===== config.mk =====
export PLATFORM = asap7
export DESIGN_NAME = fb_write_ctrl_flat
export DESIGN_NICKNAME = d
export VERILOG_FILES = /design/src/rtl/fb_write_ctrl_if.sv /design/src/rtl/fb_write_ctrl.sv /design/src/flat_wrapper.sv
export SDC_FILE = /design/constraint.sdc
export NUM_CORES = 1
export LEC_CHECK = 0
export ABC_AREA = 0
export ABC_CLOCK_PERIOD_IN_PS = 360
export BUFFER_PORTS_ARGS = -buffer_cell BUFx2_ASAP7_75t_R
export CORE_UTILIZATION = 60
export CORNER = TC
export CTS_BUF_LIST = BUFx8_ASAP7_75t_R
export DETAILED_ROUTE_END_ITERATION = 7
export PLACE_DENSITY_LB_ADDON = 0.1
export SETUP_SLACK_MARGIN = 10.0
export SLEW_MARGIN = 20
export SYNTH_ARGS = -nofsm -noshare
export SYNTH_HDL_FRONTEND = slang
export SYNTH_SLANG_ARGS = --single-unit

===== constraint.sdc =====
# times in ps, capacitances in fF
create_clock -name clk -period 360 [get_ports clk]
set_input_delay 54 -clock clk [delete_from_list [all_inputs] [get_ports clk]]
set_output_delay 54 -clock clk [all_outputs]
set_load 2 [all_outputs]

===== src/rtl/fb_write_ctrl_if.sv =====
// Frame-buffer write controller bus: host write port, clear/background
// requests and the registered frame-buffer write port.
interface fb_write_ctrl_if;
    logic        host_req;
    logic [12:0] host_addr;
    logic [1:0]  host_colour;
    logic        host_ack;
    logic        host_err;
    logic        clr_req;
    logic [1:0]  clr_colour;
    logic        clr_done;
    logic        bg_req;
    logic [23:0] bg_colour;
    logic [12:0] fb_addr;
    logic [1:0]  fb_colour;
    logic        fb_ie;
    logic        busy;

    modport master (
        output host_req, host_addr, host_colour, clr_req, clr_colour,
               bg_req, bg_colour,
        input  host_ack, host_err, clr_done, fb_addr, fb_colour, fb_ie, busy
    );

    modport slave (
        input  host_req, host_addr, host_colour, clr_req, clr_colour,
               bg_req, bg_colour,
        output host_ack, host_err, clr_done, fb_addr, fb_colour, fb_ie, busy
    );
endinterface


===== src/rtl/fb_write_ctrl.sv =====
// Frame-buffer write controller. Arbitrates host pixel writes against a
// full-screen clear sweep and a 12-cell background-colour burst. Every
// frame-buffer write is decided one cycle and presented registered the next.
module fb_write_ctrl #(
    parameter logic [12:0] BG_BASE  = 13'h1FF4,
    parameter logic [12:0] CLR_LAST = 13'h1FF3
) (
    input  logic           clk,
    input  logic           rst,
    fb_write_ctrl_if.slave bus
);

    typedef enum logic [1:0] {
        ST_IDLE  = 2'd0,
        ST_CLEAR = 2'd1,
        ST_BG    = 2'd2
    } state_t;

    state_t      state_q, state_d;
    logic [12:0] ptr_q, ptr_d;
    logic [3:0]  bg_k_q, bg_k_d;
    logic        bg_pend_q, bg_pend_d;
    logic        clr_pend_q, clr_pend_d;
    logic [23:0] bg_next_q, bg_next_d;
    logic [23:0] bg_cur_q, bg_cur_d;
    logic [1:0]  clr_next_q, clr_next_d;
    logic [1:0]  clr_cur_q, clr_cur_d;
    logic [12:0] fb_addr_q, fb_addr_d;
    logic [1:0]  fb_colour_q, fb_colour_d;
    logic        fb_ie_q, fb_ie_d;
    logic        host_ack_q, host_ack_d;
    logic        host_err_q, host_err_d;
    logic        clr_done_q, clr_done_d;
    logic        busy_q, busy_d;
    logic        grant_s;

    // Background cell k carries the colour's bytes high-to-low, each byte
    // sent as four 2-bit fields starting from its least significant pair.
    function automatic logic [1:0] bg_slice(input logic [23:0] c, input logic [3:0] k);
        logic [1:0] r;
        case (k)
            4'd0:    r = c[17:16];
            4'd1:    r = c[19:18];
            4'd2:    r = c[21:20];
            4'd3:    r = c[23:22];
            4'd4:    r = c[9:8];
            4'd5:    r = c[11:10];
            4'd6:    r = c[13:12];
            4'd7:    r = c[15:14];
            4'd8:    r = c[1:0];
            4'd9:    r = c[3:2];
            4'd10:   r = c[5:4];
            4'd11:   r = c[7:6];
            default: r = 2'b00;
        endcase
        return r;
    endfunction

    // The host owns the next write slot outside BG, at most every other cycle.
    assign grant_s = bus.host_req && !host_ack_q && (state_q != ST_BG);

    // Next-state, write-slot selection and pending-request bookkeeping.
    always_comb begin
        state_d     = state_q;
        ptr_d       = ptr_q;
        bg_k_d      = bg_k_q;
        bg_pend_d   = bg_pend_q;
        clr_pend_d  = clr_pend_q;
        bg_next_d   = bg_next_q;
        bg_cur_d    = bg_cur_q;
        clr_next_d  = clr_next_q;
        clr_cur_d   = clr_cur_q;
        fb_addr_d   = fb_addr_q;
        fb_colour_d = fb_colour_q;
        fb_ie_d     = 1'b1;
        host_ack_d  = 1'b0;
        host_err_d  = 1'b0;
        clr_done_d  = 1'b0;

        if (grant_s) begin
            host_ack_d = 1'b1;
            if (bus.host_addr >= BG_BASE) begin
                host_err_d = 1'b1;
            end else begin
                fb_ie_d     = 1'b0;
                fb_addr_d   = bus.host_addr;
                fb_colour_d = bus.host_colour;
            end
        end else begin
            host_ack_d = 1'b0;
        end

        case (state_q)
            ST_IDLE: begin
                if (bg_pend_q) begin
                    state_d   = ST_BG;
                    bg_k_d    = 4'd0;
                    bg_cur_d  = bg_next_q;
                    bg_pend_d = 1'b0;
                end else if (clr_pend_q) begin
                    state_d    = ST_CLEAR;
                    ptr_d      = 13'd0;
                    clr_cur_d  = clr_next_q;
                    clr_pend_d = 1'b0;
                end else begin
                    state_d = ST_IDLE;
                end
            end
            ST_CLEAR: begin
                // A host write takes this slot; the sweep pointer waits.
                if (!grant_s) begin
                    fb_ie_d     = 1'b0;
                    fb_addr_d   = ptr_q;
                    fb_colour_d = clr_cur_q;
                    if (ptr_q == CLR_LAST) begin
                        state_d    = ST_IDLE;
                        ptr_d      = 13'd0;
                        clr_done_d = 1'b1;
                    end else begin
                        ptr_d = ptr_q + 13'd1;
                    end
                end else begin
                    ptr_d = ptr_q;
                end
            end
            ST_BG: begin
                fb_ie_d     = 1'b0;
                fb_addr_d   = BG_BASE + {9'd0, bg_k_q};
                fb_colour_d = bg_slice(bg_cur_q, bg_k_q);
                if (bg_k_q == 4'd11) begin
                    state_d = ST_IDLE;
                    bg_k_d  = 4'd0;
                end else begin
                    bg_k_d = bg_k_q + 4'd1;
                end
            end
            default: begin
                state_d = ST_IDLE;
            end
        endcase

        // New requests are latched after the IDLE consumption so a request
        // arriving on the start cycle stays pending for the next run.
        if (bus.bg_req) begin
            bg_pend_d = 1'b1;
            bg_next_d = bus.bg_colour;
        end else begin
            bg_next_d = bg_next_d;
        end
        if (bus.clr_req && (state_q != ST_CLEAR)) begin
            clr_pend_d = 1'b1;
            clr_next_d = bus.clr_colour;
        end else begin
            clr_next_d = clr_next_d;
        end

        busy_d = (state_d != ST_IDLE) || bg_pend_d || clr_pend_d;
    end

    // State and output registers with synchronous reset.
    always_ff @(posedge clk) begin
        if (rst) begin
            state_q     <= ST_IDLE;
            ptr_q       <= 13'd0;
            bg_k_q      <= 4'd0;
            bg_pend_q   <= 1'b0;
            clr_pend_q  <= 1'b0;
            bg_next_q   <= 24'd0;
            bg_cur_q    <= 24'd0;
            clr_next_q  <= 2'd0;
            clr_cur_q   <= 2'd0;
            fb_addr_q   <= 13'd0;
            fb_colour_q <= 2'd0;
            fb_ie_q     <= 1'b1;
            host_ack_q  <= 1'b0;
            host_err_q  <= 1'b0;
            clr_done_q  <= 1'b0;
            busy_q      <= 1'b0;
        end else begin
            state_q     <= state_d;
            ptr_q       <= ptr_d;
            bg_k_q      <= bg_k_d;
            bg_pend_q   <= bg_pend_d;
            clr_pend_q  <= clr_pend_d;
            bg_next_q   <= bg_next_d;
            bg_cur_q    <= bg_cur_d;
            clr_next_q  <= clr_next_d;
            clr_cur_q   <= clr_cur_d;
            fb_addr_q   <= fb_addr_d;
            fb_colour_q <= fb_colour_d;
            fb_ie_q     <= fb_ie_d;
            host_ack_q  <= host_ack_d;
            host_err_q  <= host_err_d;
            clr_done_q  <= clr_done_d;
            busy_q      <= busy_d;
        end
    end

    assign bus.fb_addr   = fb_addr_q;
    assign bus.fb_colour = fb_colour_q;
    assign bus.fb_ie     = fb_ie_q;
    assign bus.host_ack  = host_ack_q;
    assign bus.host_err  = host_err_q;
    assign bus.clr_done  = clr_done_q;
    assign bus.busy      = busy_q;

endmodule


===== src/flat_wrapper.sv =====
// flat-port wrapper written by rule: the top's interface ports become plain ports
module fb_write_ctrl_flat 
#(
    parameter logic [12:0] BG_BASE  = 13'h1FF4,
    parameter logic [12:0] CLR_LAST = 13'h1FF3
)
  (clk, rst, bus_host_req, bus_host_addr, bus_host_colour, bus_clr_req, bus_clr_colour, bus_bg_req, bus_bg_colour, bus_host_ack, bus_host_err, bus_clr_done, bus_fb_addr, bus_fb_colour, bus_fb_ie, bus_busy);
  fb_write_ctrl_if bus_i ();
  input  logic clk;
  input  logic rst;
  input wire logic [$bits(bus_i.host_req)-1:0] bus_host_req;
  input wire logic [$bits(bus_i.host_addr)-1:0] bus_host_addr;
  input wire logic [$bits(bus_i.host_colour)-1:0] bus_host_colour;
  input wire logic [$bits(bus_i.clr_req)-1:0] bus_clr_req;
  input wire logic [$bits(bus_i.clr_colour)-1:0] bus_clr_colour;
  input wire logic [$bits(bus_i.bg_req)-1:0] bus_bg_req;
  input wire logic [$bits(bus_i.bg_colour)-1:0] bus_bg_colour;
  output wire logic [$bits(bus_i.host_ack)-1:0] bus_host_ack;
  output wire logic [$bits(bus_i.host_err)-1:0] bus_host_err;
  output wire logic [$bits(bus_i.clr_done)-1:0] bus_clr_done;
  output wire logic [$bits(bus_i.fb_addr)-1:0] bus_fb_addr;
  output wire logic [$bits(bus_i.fb_colour)-1:0] bus_fb_colour;
  output wire logic [$bits(bus_i.fb_ie)-1:0] bus_fb_ie;
  output wire logic [$bits(bus_i.busy)-1:0] bus_busy;
  assign bus_i.host_req = bus_host_req;
  assign bus_i.host_addr = bus_host_addr;
  assign bus_i.host_colour = bus_host_colour;
  assign bus_i.clr_req = bus_clr_req;
  assign bus_i.clr_colour = bus_clr_colour;
  assign bus_i.bg_req = bus_bg_req;
  assign bus_i.bg_colour = bus_bg_colour;
  assign bus_host_ack = bus_i.host_ack;
  assign bus_host_err = bus_i.host_err;
  assign bus_clr_done = bus_i.clr_done;
  assign bus_fb_addr = bus_i.fb_addr;
  assign bus_fb_colour = bus_i.fb_colour;
  assign bus_fb_ie = bus_i.fb_ie;
  assign bus_busy = bus_i.busy;
  fb_write_ctrl #(.BG_BASE(BG_BASE), .CLR_LAST(CLR_LAST)) u_core (.clk(clk), .rst(rst), .bus(bus_i));
endmodule

* After elaboration in Yosys (flattened, before gate mapping) *
Index checks and enable logic that the tools add are counted.

operators by class
  mux-type cells = 34
  $lt $le $gt $ge = 1
  eq/ne operators = 20
  add/subtract/negate cells = 3
  bitwise logic cells = 3
  reductions and logical operators = 17

operators with widths
  kind                                                  count
  two-way mux 13 bit                                    7
  case mux 13 bit (2 select lines)                      2
  case mux 2 bit (12 select lines)                      1
  equality test 4 x 3 -> 1 bit (second input constant)  4
  equality test 4 bit (second input constant)           4
  two-way mux 2 bit                                     7
  adder 13 x 1 -> 13 bit (second input constant)        1
  equality test 13 bit (second input constant)          1
  >= comparator 13 bit (second input constant)          1
  two-way mux 1 bit                                     11
  equality test 4 x 2 -> 1 bit (second input constant)  2
  two-way mux 4 bit                                     2
  case mux 4 bit (2 select lines)                       1
  adder 5 x 5 -> 6 bit (first input constant)           1
  != test 2 x 1 -> 1 bit (second input constant)        3
  != test 2 bit (second input constant)                 3
  case mux 2 bit (3 select lines)                       1
  nonzero test 2 bit                                    3
  adder 4 x 1 -> 4 bit (second input constant)          1
  equality test 4 x 1 -> 1 bit (second input constant)  1
  zero test 4 bit                                       1
  case mux 2 bit (2 select lines)                       1
  AND reduction 2 bit                                   2
  AND reduction 4 bit                                   1
  other kinds (11)                                      16

word-level totals
  bits of input ports = 46
  output and inout bits = 20
  register bits = 93
  logic and storage cells = 94

* Longest topological paths before layout *
Gate-level depths: netlist of run 1.

  word-level depth = 8
  depth in mapped cells = 8
  mapped depth without buffers = 6

* Worst setup path before layout of run 1 *
No wires, ideal clock.

  kind = reg-to-reg
  from = register u_core.host_ack_q, in the netlist u_core.bus.host_ack
  to = register u_core.ptr_q[12]
  buffers on the path = 1
  stages on the path, launching flop included = 8
  data required time = 343.8 ps
  slack = 59.1 ps
  period minus slack after synthesis = 300.9 ps
  library setup time = 16.2 ps
  data arrival time = 284.7 ps
  path through = DFFHQNx1 > NAND2x1 > NOR2x1 > OR5x1 > BUFx6f > OR5x1 > XOR2x2 > AND2x4

between the ends
  word-level cells in the longest chain between the ends = 5

RTL lines
  element                         line                  source
  from (decl)                     fb_write_ctrl.sv:31   logic host_ack_q, host_ack_d;
  from (signal assigned)          fb_write_ctrl.sv:192  host_ack_q <= host_ack_d;
  zero test 1 bit                 fb_write_ctrl.sv:60   assign grant_s = bus.host_req && !host_ack_q && (state_q != ST_BG);
  logical AND 1 bit (2 in a row)  fb_write_ctrl.sv:60
  != test 2 bit (no line)         -
  AND reduction 4 bit (no line)   -
  to (signal assigned)            fb_write_ctrl.sv:181  ptr_q <= ptr_d;
  to (decl)                       fb_write_ctrl.sv:20   logic [12:0] ptr_q, ptr_d;

Every way passes these cells.
A chain may end at the register's enable or synchronous reset.

* Worst setup path in the final report of run 1 *
Same ends and word-level chain as after synthesis.

==> impl_results.md, run 1 <==
* Later-pin clock latency in the skew report at between 50 and 60 ps
* Period utilization at ~92%
* Via/cell ratio at around 7.1
* M3 WL post-DR at 494 um
* # hold bufs at CTS at 0
* Slowest stage delay, CP at 78 ps
* Gpl congestion at ~0.54
* Most instantiated cells after synthesis: DFFHQNx1 (93), NAND2x1 (81), OA211x2 (69)
* GRT Total Usage at under 10%
* Crit Path Class: reg2reg
* Clock transition at path regs at between 15 and 20 ps
* Hold Crit Class: in2reg
* Final Critical Period at 331 ps
* CP max stage cell: OR5x1
* Syn_nets at around 540
* Worst Slack Setup Final at 28.8 ps
* Port bufs at 65
* # rows at 37
* Vias post-DR at 4410
* Initial DRC Count at between 100 and 150
* Seq pwr share at 50.9%
* Nets at slightly below 600
* VDD IR-drop max at between 4 and 5 mV
* Clock tree sinks at 93
* GRT M3 Usage at between 10% and 20%
* Die Span X at 12.3 um
* Relative slew slack at 49.2%
* Worst Tran Pin Value at approximately 160 ps
* Setup WS pre-CTS at between 20 and 30 ps
* Clk_skew at 3.17 ps
* Top cell type's share of synthesized area at a little over two fifths
* Area Growth Syn to Fin at 12.0%
* Sw Share at approximately 28%
* CTS tree: done
* Post-CTS sizing at 0
* Buf+Inv Stages, Crit Path at 0
* CP Data Required Time at between 400 and 500 ps
* M4 Track Usage GR at 2.23%
* Synth Warn # at 1
* Clock power frac at roughly 28%
* Psw at around 0.20 mW
* Final hold violation count at 0
* WL M4 at between 90 and 100 um
* Max clock buf depth at 2
* Cells after synthesis at 489
* Wire per inst at between 1.5 and 2 um
* Synth area leaders: DFFHQNx1 (43%), OA211x2 (13%), NAND2x1 (11%), INVx1 (4.1%), OR3x1 (3.4%)
* Distinct cells, synth at 34
* HPWL after detailed placement at just under 800 um
* Post-synth top area cell: DFFHQNx1
* Share of synthesized registers carrying an async set or reset at 0%
* Ant. Diodes at 0
* Post-synth top flop: DFFHQNx1
* PD cells at around 10000 nW/um^2
* Total die area at 151 um^2
* Total Wirelength at 1100 um
* Seq/Total Area, Yosys at ~43%
* RSZ-0062 raised after global routing: false
* Pre-Repair DR Iteration Count at 3
* First-pass GRT wire length at 1810 um
* Setup Buffers After CTS at 0
* Die Height at about 12 um
* Max Cap Violations at 0
* Slew Viols, Final at 0
* Root buffer cell: BUFx8
* Mapped Area at 63.4 um^2
* CP Launch Type: register
* M2 usage at roughly a quarter
* Wl on M2 at approximately 480 um
* Setup-failing EPs final at 0
* Critical Path AT at 373 ps
* DRC at 0
* Avg Cell Area, Syn at roughly 0.13 um^2
* Pin count of the biggest net entering global routing at 50
* Core ar. at ~100 um^2
* Combinational Power Share at 21.2%
* Number of global-route vias before repair at slightly above 4000
* Endpoint class of the critical path: register
* GRT Max-Usage Layer: M2
* CP dominant cell by count: OR5x1
* Delay-heaviest family, CP: simple AND/OR/NAND/NOR gates
* Internal Power at slightly above 0.5 mW
* Status: finished, final reports clean
* I/O pin cnt at 66
* H-tree Lvls at 3
* Grt ovf at 0
* CP Cell Sequence: NAND2x1 -> NOR2x1 -> OR5x1 -> OR5x1 -> XOR2x2 -> AND2x4
* Proportion of layout cells with a drive suffix above 1 at between 30% and 40%
* CTS Buf Count at 9
* Setup TNS at 0 ps
* Routed Antenna Nets at 0
* Yosys reg bits at just over 90
* Highest clock rate at about 3000 MHz
* Static leakage at between 60 and 70 nW
* Initial core utilization at between 60% and 70%
* CP max FO at 10
* Most common cell in the netlist: DFFHQNx1
-- cell type report --
type                       instances  area, um^2
multi-input combinational        302        31.0
clock buffer                       9        1.57
tap                               74        2.16
fill                             589        30.9
sequential                        93        27.1
timing repair buffer              77        5.96
clock inverter                     7       0.496
inverter                          61        2.76
-- stage by stage --
step / cell area (um^2) / instances / util [%] / total power [mW] / hold WS, ps
final: 71.0 / 623 / 69.7 / 0.712 / 21.8
after global routing: 71.0 / 623 / 69.7 / 0.732 / 20.1
after CTS: 71.0 / 623 / 69.7 / 0.714 / 20.9
after detailed placement: 69.0 / 607 / 67.7 / 0.523 / 66.8
after global placement: 69.0 / 607 / 67.7 / 0.522 / 62.7
after floorplan: 63.4 / 489 / - / 0.494 / 59.1
-- placed cells by master (no fill, tap or decap), types with 2 or more instances in the layout --
cell type,Yosys,final
AND2x2,11,11
AND3x1,10,10
AND3x2,2,2
AND4x1,6,6
AO21x1,15,15
AOI211x1,2,2
AOI21x1,5,5
BUFx2,28,65
BUFx3,3,9
BUFx6f,2,3
BUFx8,0,9
DFFHQNx1,93,93
INVx1,59,57
INVx2,1,6
INVx3,0,2
INVx4,1,3
NAND2x1,81,81
NOR2x1,11,11
OA211x2,69,69
OA21x2,18,18
OAI21x1,14,14
OAI22x1,3,3
OR2x2,4,4
OR3x1,25,25
OR4x1,6,6
OR5x1,6,6
XNOR2x2,2,2
XOR2x2,4,4
-- logic make-up after synthesis --
logic type / Yosys count / share of synthesized area, %
XOR/XNOR: 6 / 1.52
buffers and inverters: 94 / 8.39
AND/OR/NAND/NOR: 164 / 23.4
flip-flops: 93 / 42.8
AO/OA/AOI/OAI: 132 / 24.0
-- power groups by stage --
| stage | Clock [mW] | Sequential, mW | Combinational [mW] |
|---|---|---|---|
| floorplan | 0 | 0.369 | 0.125 |
| finish | 0.199 | 0.362 | 0.151 |
| global placement | 0 | 0.373 | 0.149 |
| global route | 0.210 | 0.363 | 0.159 |
| CTS | 0.200 | 0.362 | 0.151 |
| detailed placement | 0 | 0.373 | 0.150 |
-- routing by layer --
| layer | share of wire (%) | vias to the layer above |
|---|---|---|
| M6 | 0 | 0 |
| M5 | 3.5 | 0 |
| M3 | 45 | 229 |
| M4 | 8.3 | 47 |
| M1 | - | 1784 |
| M7 | 0 | - |
| M2 | 43 | 2350 |
-- sequential cells by signal, indices dropped and copies added (netlist names), 2 cells and up --
signal	count
u_core.bg_cur_q	24
u_core.bg_k_q	4
u_core.bg_next_q	24
u_core.bus.fb_addr	13
u_core.bus.fb_colour	2
u_core.clr_cur_q	2
u_core.clr_next_q	2
u_core.ptr_q	13
u_core.state_q	2
-- path summary, 6_finish.rpt --
check	depth (start not counted)	slack, ps	start	endpoint
worst max-delay path	6	29	u_core.bus.host_ack	u_core.ptr_q[12]
worst min-delay path	2	22	bus_host_req	u_core.bus.host_ack
worst max register to register	6	29	u_core.bus.host_ack	u_core.ptr_q[12]
worst min register to register	1	68	u_core.bus.host_ack	u_core.bus.host_ack
(Power assumes the default switching activity.)
==> run 2, diff against run 1 <==
--- a/config.mk
+++ b/config.mk
@@ -6,7 +6,7 @@
 export NUM_CORES = 1
 export LEC_CHECK = 0
 export ABC_AREA = 0
-export ABC_CLOCK_PERIOD_IN_PS = 360
+export ABC_CLOCK_PERIOD_IN_PS = 380
 export BUFFER_PORTS_ARGS = -buffer_cell BUFx2_ASAP7_75t_R
 export CORE_UTILIZATION = 60
 export CORNER = TC
==> constraint.sdc (replaced) <==
# times in ps, capacitances in fF
create_clock -name clk -period 380 [get_ports clk]
set_input_delay 57 -clock clk [delete_from_list [all_inputs] [get_ports clk]]
set_output_delay 57 -clock clk [all_outputs]
set_load 2 [all_outputs]
==> impl_results.md, run 2 (same netlist as run 1, synthesis figures left out) <==
* Status: finished, final reports clean
* H-tree Lvls at 3 (unchanged)
* Die Height at 12.3 um (unchanged)
* HPWL after detailed placement at 799 um (+1.1%)
* Max Cap Violations at 0 (unchanged)
* CP Data Required Time at 422 ps (+20 ps)
* Setup Buffers After CTS at 0 (unchanged)
* Vias post-DR at 4350 (-1.4%)
* Post-CTS sizing at 0 (unchanged)
* VDD IR-drop max at 4.23 mV (-10%)
* R2R Setup Slk at 47 ps (+19 ps)
* Port bufs at 65 (unchanged)
* Hold path start: bus_host_req
* Min-Delay Path Depth at 2 (unchanged)
* Die Span X at 12.3 um (unchanged)
* Grt ovf at 0 (unchanged)
* Commonest non-fill, non-tap cell in the layout: DFFHQNx1
* Clk_skew at 3.35 ps (+0.178 ps)
* Period utilization at 87.6% (-4.4 points)
* Gpl congestion at 0.555 (+3.3%)
* Crit Path Class: reg2reg
* Critical Path AT at 375 ps (+2 ps)
* Fin area at 70.8 um^2 (-0.37%)
* # hold bufs at CTS at 0 (unchanged)
* CTS tree: done
* Clock transition at path regs at 19 ps (+2 ps)
* Reg2reg path depth at 6 (unchanged)
* Final Hold Slack at 24.7 ps (+2.89 ps)
* Later-pin clock latency in the skew report at 55 ps (about the same)
* Nets at 587 (-0.51%)
* Initial DRC Count at 171 (+66%)
* GRT Total Usage at 9.18% (+0.13 points)
* RSZ-0062 raised after global routing: false
* Pre-Repair DR Iteration Count at 4 (+1)
* Area Growth Syn to Fin at 11.6%
* PD cells at 9610 nW/um^2 (-4.1%)
* I/O pin cnt at 66 (unchanged)
* Top Registers: u_core.bg_cur_q (24), u_core.bg_next_q (24)
* Slew Viols, Final at 0 (unchanged)
* DRC at 0 (unchanged)
* Relative slew slack at 50.5% (+1.3 points)
* Routed Antenna Nets at 0 (unchanged)
* # rows at 37 (unchanged)
* Via/cell ratio at 7.02 (-0.88%)
* Root buffer cell: BUFx8
* Total die area at 151 um^2 (unchanged)
* WHS Endpoint: u_core.bus.host_ack
* Highest clock rate at 3010 MHz (-0.45%)
* Endpoint class of the critical path: register
* Clock tree sinks at 93 (unchanged)
* Ant. Diodes at 0 (unchanged)
* Setup TNS at 0 ps (unchanged)
* Filler Cells Inserted at 537 (-8.8%)
* Worst R2R End: u_core.ptr_q[12]
* Final hold violation count at 0 (unchanged)
* Max clock buf depth at 2 (unchanged)
* Proportion of layout cells with a drive suffix above 1 at 38.3% (-0.34 points)
* Total Wirelength at 1100 um (unchanged)
* Static leakage at 60.3 nW (-0.76%)
* Placed cell areas at 68.6 um^2 (-0.55%)
* Setup-failing EPs final at 0 (unchanged)
* Number of global-route vias before repair at 4072 (-0.24%)
* CP Launch Type: register
* First-pass GRT wire length at 1840 um (+1.3%)
* Most frequent cells in the layout: DFFHQNx1 (93), NAND2x1 (81), OA211x2 (69)
* Reg2reg start: u_core.bg_pend_q
* Worst Tran Pin Value at 158 ps (-4.08 ps)
* CP max FO at 10 (unchanged)
* CTS Buf Count at 9 (unchanged)
* Wire per inst at 1.78 um (+0.48%)
* Final Critical Period at 333 ps (+1.50 ps)
* Core ar. at 102 um^2 (unchanged)
* Initial core utilization at 62.2% (unchanged)
* Pin count of the biggest net entering global routing at 47 (-6.0%)
* Hold Crit Class: in2reg
-- run 2: changes by cell type in the layout (fill, tap and decap cells not counted), sizes merged --
cell	before	now
BUF	86	83
-- run 2: layout make-up --
class,count,area (um^2),share of cell area [%]
well taps,74,2.16,3.05
repair buffers,74,5.58,7.89
clock buffers,9,1.57,2.22
inverters,61,2.76,3.89
clock inverters,7,0.612,0.865
multi-input cells,302,31.0,43.8
flip-flops and latches,93,27.1,38.3
-- run 2: worst max-delay path: stages (launching register included) --
cell and delay (ps):
DFFHQNx1 84, INVx4 14, OA21x2 27, OR5x1 76, OR5x1 61, XOR2x2 38, AND2x4 18
-- run 2: worst max-delay path by stage --
stage / cells after the start / to / slack (ps) / start
2_1_floorplan: 7 / u_core.ptr_q[12] / 79 / u_core.bus.host_ack
3_3_place_gp: 7 / u_core.ptr_q[12] / 46 / bus_host_req
3_5_place_dp: 7 / u_core.ptr_q[12] / 42 / bus_host_req
4_1_cts: 6 / u_core.ptr_q[12] / 49 / u_core.bus.host_ack
5_1_grt: 6 / u_core.ptr_q[12] / 33 / u_core.bus.host_ack
6_report: 6 / u_core.ptr_q[12] / 47 / u_core.bg_pend_q
-- run 2: layer usage --
metal,wire (um),GRT usage [%],vias to the layer above
M7,0,0,-
M4,91,2.53,46
M6,0,0,0
M2,475,23.5,2308
M3,494,16.1,218
M1,-,-,1778
M5,41,3.16,0
-- run 2: power breakdown --
| part | switching, mW | total, mW | internal [mW] |
|---|---|---|---|
| Sequential | 0.0186 | 0.343 | 0.325 |
| Combinational | 0.0696 | 0.141 | 0.0712 |
| Clock | 0.106 | 0.196 | 0.0899 |
| Total | 0.194 | 0.680 | 0.486 |
-- run 2: metrics by stage --
stage / cells / util [%] / setup WS, ps / power (mW)
2_1_floorplan: 489 / - / 79.1 / 0.468
3_3_place_gp: 604 / 67.3 / 46.4 / 0.492
3_5_place_dp: 604 / 67.3 / 42.3 / 0.494
4_1_cts: 620 / 69.4 / 49.0 / 0.683
5_1_grt: 620 / 69.4 / 32.9 / 0.699
6_report: 620 / 69.4 / 47.3 / 0.680
==> run 3, diff against run 2 <==
--- a/config.mk
+++ b/config.mk
@@ -8,6 +8,7 @@
 export ABC_AREA = 0
 export ABC_CLOCK_PERIOD_IN_PS = 380
 export BUFFER_PORTS_ARGS = -buffer_cell BUFx2_ASAP7_75t_R
+export CORE_MARGIN = 1.5
 export CORE_UTILIZATION = 60
 export CORNER = TC
 export CTS_BUF_LIST = BUFx8_ASAP7_75t_R
==> impl_results.md, run 3 (same netlist as run 1, synthesis figures left out) <==
* Relative slew slack at 50.7% (+0.22 points)
* Reg2reg start: u_core.bg_pend_q
* Worst Tran Pin Value at 158 ps (-0.719 ps)
* Slew Viols, Final at 0 (unchanged)
* Top Registers: u_core.bg_cur_q (24), u_core.bg_next_q (24)
* Setup TNS at 0 ps (unchanged)
* Wire per inst at 1.81 um (+1.6%)
* Layout Utilization at 69.2% (-0.22 points)
* # rows at 37 (unchanged)
* Die Span X at 13.3 um (+8.1%)
* RSZ-0062 raised after global routing: false
* PD cells at 9750 nW/um^2 (+1.5%)
* HPWL after detailed placement at 827 um (+3.5%)
* CP max stage cell: DFFHQNx1
* Endpoint class of the critical path: register
* Commonest non-fill, non-tap cell in the layout: DFFHQNx1
* Max Cap Violations at 0 (unchanged)
* Setup-failing EPs final at 0 (unchanged)
* Clock transition at path regs at 18 ps (-2 ps)
* Final Critical Period at 331 ps (-1.43 ps)
* Nets at 586 (-0.17%)
* Hold Crit Class: in2reg
* First-pass GRT wire length at 1850 um (+0.76%)
* Highest clock rate at 3020 MHz (+0.43%)
* Post-CTS sizing at 0 (unchanged)
* Total Wirelength at 1120 um (+1.5%)
* Later-pin clock latency in the skew report at 56 ps (about the same)
* Crit Path Class: reg2reg
* Period utilization at 87.2% (-0.38 points)
* Clk_skew at 3.78 ps (+0.427 ps)
* Total die area at 176 um^2 (+17%)
* Worst Slack Setup Final at 48.7 ps (+1.43 ps)
* Max clock buf depth at 2 (unchanged)
* Die Height at 13.3 um (+8.1%)
* Pin count of the biggest net entering global routing at 40 (-15%)
* Critical Path AT at 375 ps (about the same)
* Area taken by multi-input logic gates at 31.0 um^2 (unchanged)
* Status: finished, final reports clean
* Slowest stage delay, CP at 84 ps (about the same)
* Via/cell ratio at 6.98 (-0.46%)
* Root buffer cell: BUFx8
* Delay-heaviest family, CP: simple AND/OR/NAND/NOR gates
* Wl on M2 at 493 um (+3.8%)
* Vias post-DR at 4323 (-0.62%)
* Static leakage at 60.4 nW (about the same)
* DRC at 0 (unchanged)
* Placed cell areas at 68.6 um^2 (about the same)
* Pre-Repair DR Iteration Count at 4 (unchanged)
* M3 WL post-DR at 495 um (+0.20%)
* Filler Cells Inserted at 576 (+7.3%)
* Port bufs at 65 (unchanged)
* CP max FO at 10 (unchanged)
* Most frequent cells in the layout: DFFHQNx1 (93), NAND2x1 (81), OA211x2 (69)
* CP dominant cell by count: OR5x1
* H-tree Lvls at 3 (unchanged)
* Worst R2R End: u_core.ptr_q[12]
* CTS Buf Count at 9 (unchanged)
* CP Data Required Time at 424 ps (+2 ps)
* R2R Setup Slk at 49 ps (about the same)
* Area Growth Syn to Fin at 11.8%
* Routed Antenna Nets at 0 (unchanged)
* VDD IR-drop max at 5.03 mV (+19%)
* Min-Delay Path Depth at 2 (unchanged)
* Reg2reg path depth at 6 (unchanged)
* Grt ovf at 0 (unchanged)
* Core ar. at 102 um^2 (+0.53%)
* Buf+Inv Stages, Crit Path at 1 (unchanged)
* WHS Endpoint: u_core.bus.host_ack
* Proportion of layout cells with a drive suffix above 1 at 38.0% (-0.30 points)
* Post-placement cell count at 603 (-0.17%)
* Initial core utilization at 61.9% (-0.33 points)
* Number of global-route vias before repair at 3890 (-4.5%)
* WL M4 at 95 um (+4.4%)
* Initial DRC Count at 197 (+15%)
* Clock tree sinks at 93 (unchanged)
* Fin area at 70.9 um^2 (+0.21%)
* CTS tree: done
* Ant. Diodes at 0 (unchanged)
* I/O pin cnt at 66 (unchanged)
* Total area of sequential cells at 27.1 um^2 (unchanged)
* CP Cell Sequence: INVx4 -> OA21x2 -> OR5x1 -> OR5x1 -> XOR2x2 -> AND2x4
* CP Launch Type: register
* Fin cells at 619 (-0.16%)
* Hold path start: bus_host_req
* Setup WS pre-CTS at 44.5 ps (+2.23 ps)
* Final hold violation count at 0 (unchanged)
* GRT Total Usage at 7.77% (-1.4 points)
* Gpl congestion at 0.546 (-1.7%)
* Setup Buffers After CTS at 0 (unchanged)
* # hold bufs at CTS at 0 (unchanged)
[run 3: how the worst max path moves through the flow]
stage,slack [ps],from,endpoint,cells past startpoint
4_1_cts,52,u_core.bg_pend_q,u_core.ptr_q[12],6
3_5_place_dp,45,bus_host_req,u_core.ptr_q[12],7
6_report,49,u_core.bg_pend_q,u_core.ptr_q[12],6
2_1_floorplan,79,u_core.bus.host_ack,u_core.ptr_q[12],7
5_1_grt,44,u_core.bg_pend_q,u_core.ptr_q[12],6
3_3_place_gp,47,bus_host_req,u_core.ptr_q[12],7
[run 3: where the power goes]
part	switching, mW	internal (mW)
clock network	0.0963	0.110
registers	0.0200	0.325
logic	0.0684	0.0716
[run 3: per-layer routing]
| layer | share of wire, % | track usage, % | vias to the layer above |
|---|---|---|---|
| M3 | 44 | 13.3 | 235 |
| M4 | 8.5 | 3.22 | 39 |
| M5 | 2.9 | 2.05 | 3 |
| M2 | 44 | 19.8 | 2267 |
| M6 | 0 | 0 | 3 |
| M1 | - | - | 1776 |
| M7 | 0 | 0 | - |
[run 3: layout make-up]
class / instances / area share [%]
clock buffer: 12 / 2.96
clock inverter: 4 / 0.370
inverter: 61 / 3.88
multi-input combinational: 302 / 43.7
sequential: 93 / 38.2
tap: 74 / 3.04
timing repair buffer: 73 / 7.83
[run 3: through the flow]
| stage | power [mW] | hold WS, ps |
|---|---|---|
| 6_report | 0.692 | 25.1 |
| 5_1_grt | 0.712 | 23.8 |
| 4_1_cts | 0.696 | 23.7 |
| 3_5_place_dp | 0.495 | 63.8 |
| 3_3_place_gp | 0.493 | 62.7 |
| 2_1_floorplan | 0.468 | 61.2 |
[run 3: worst reg2reg max path, delay by kind of cell (launching register included)]
kind | cells | stage delay, ps
buf+inv | 1 | 14
compound gates | 1 | 27
simple gates | 3 | 156
xor+xnor | 1 | 38
flops | 1 | 84
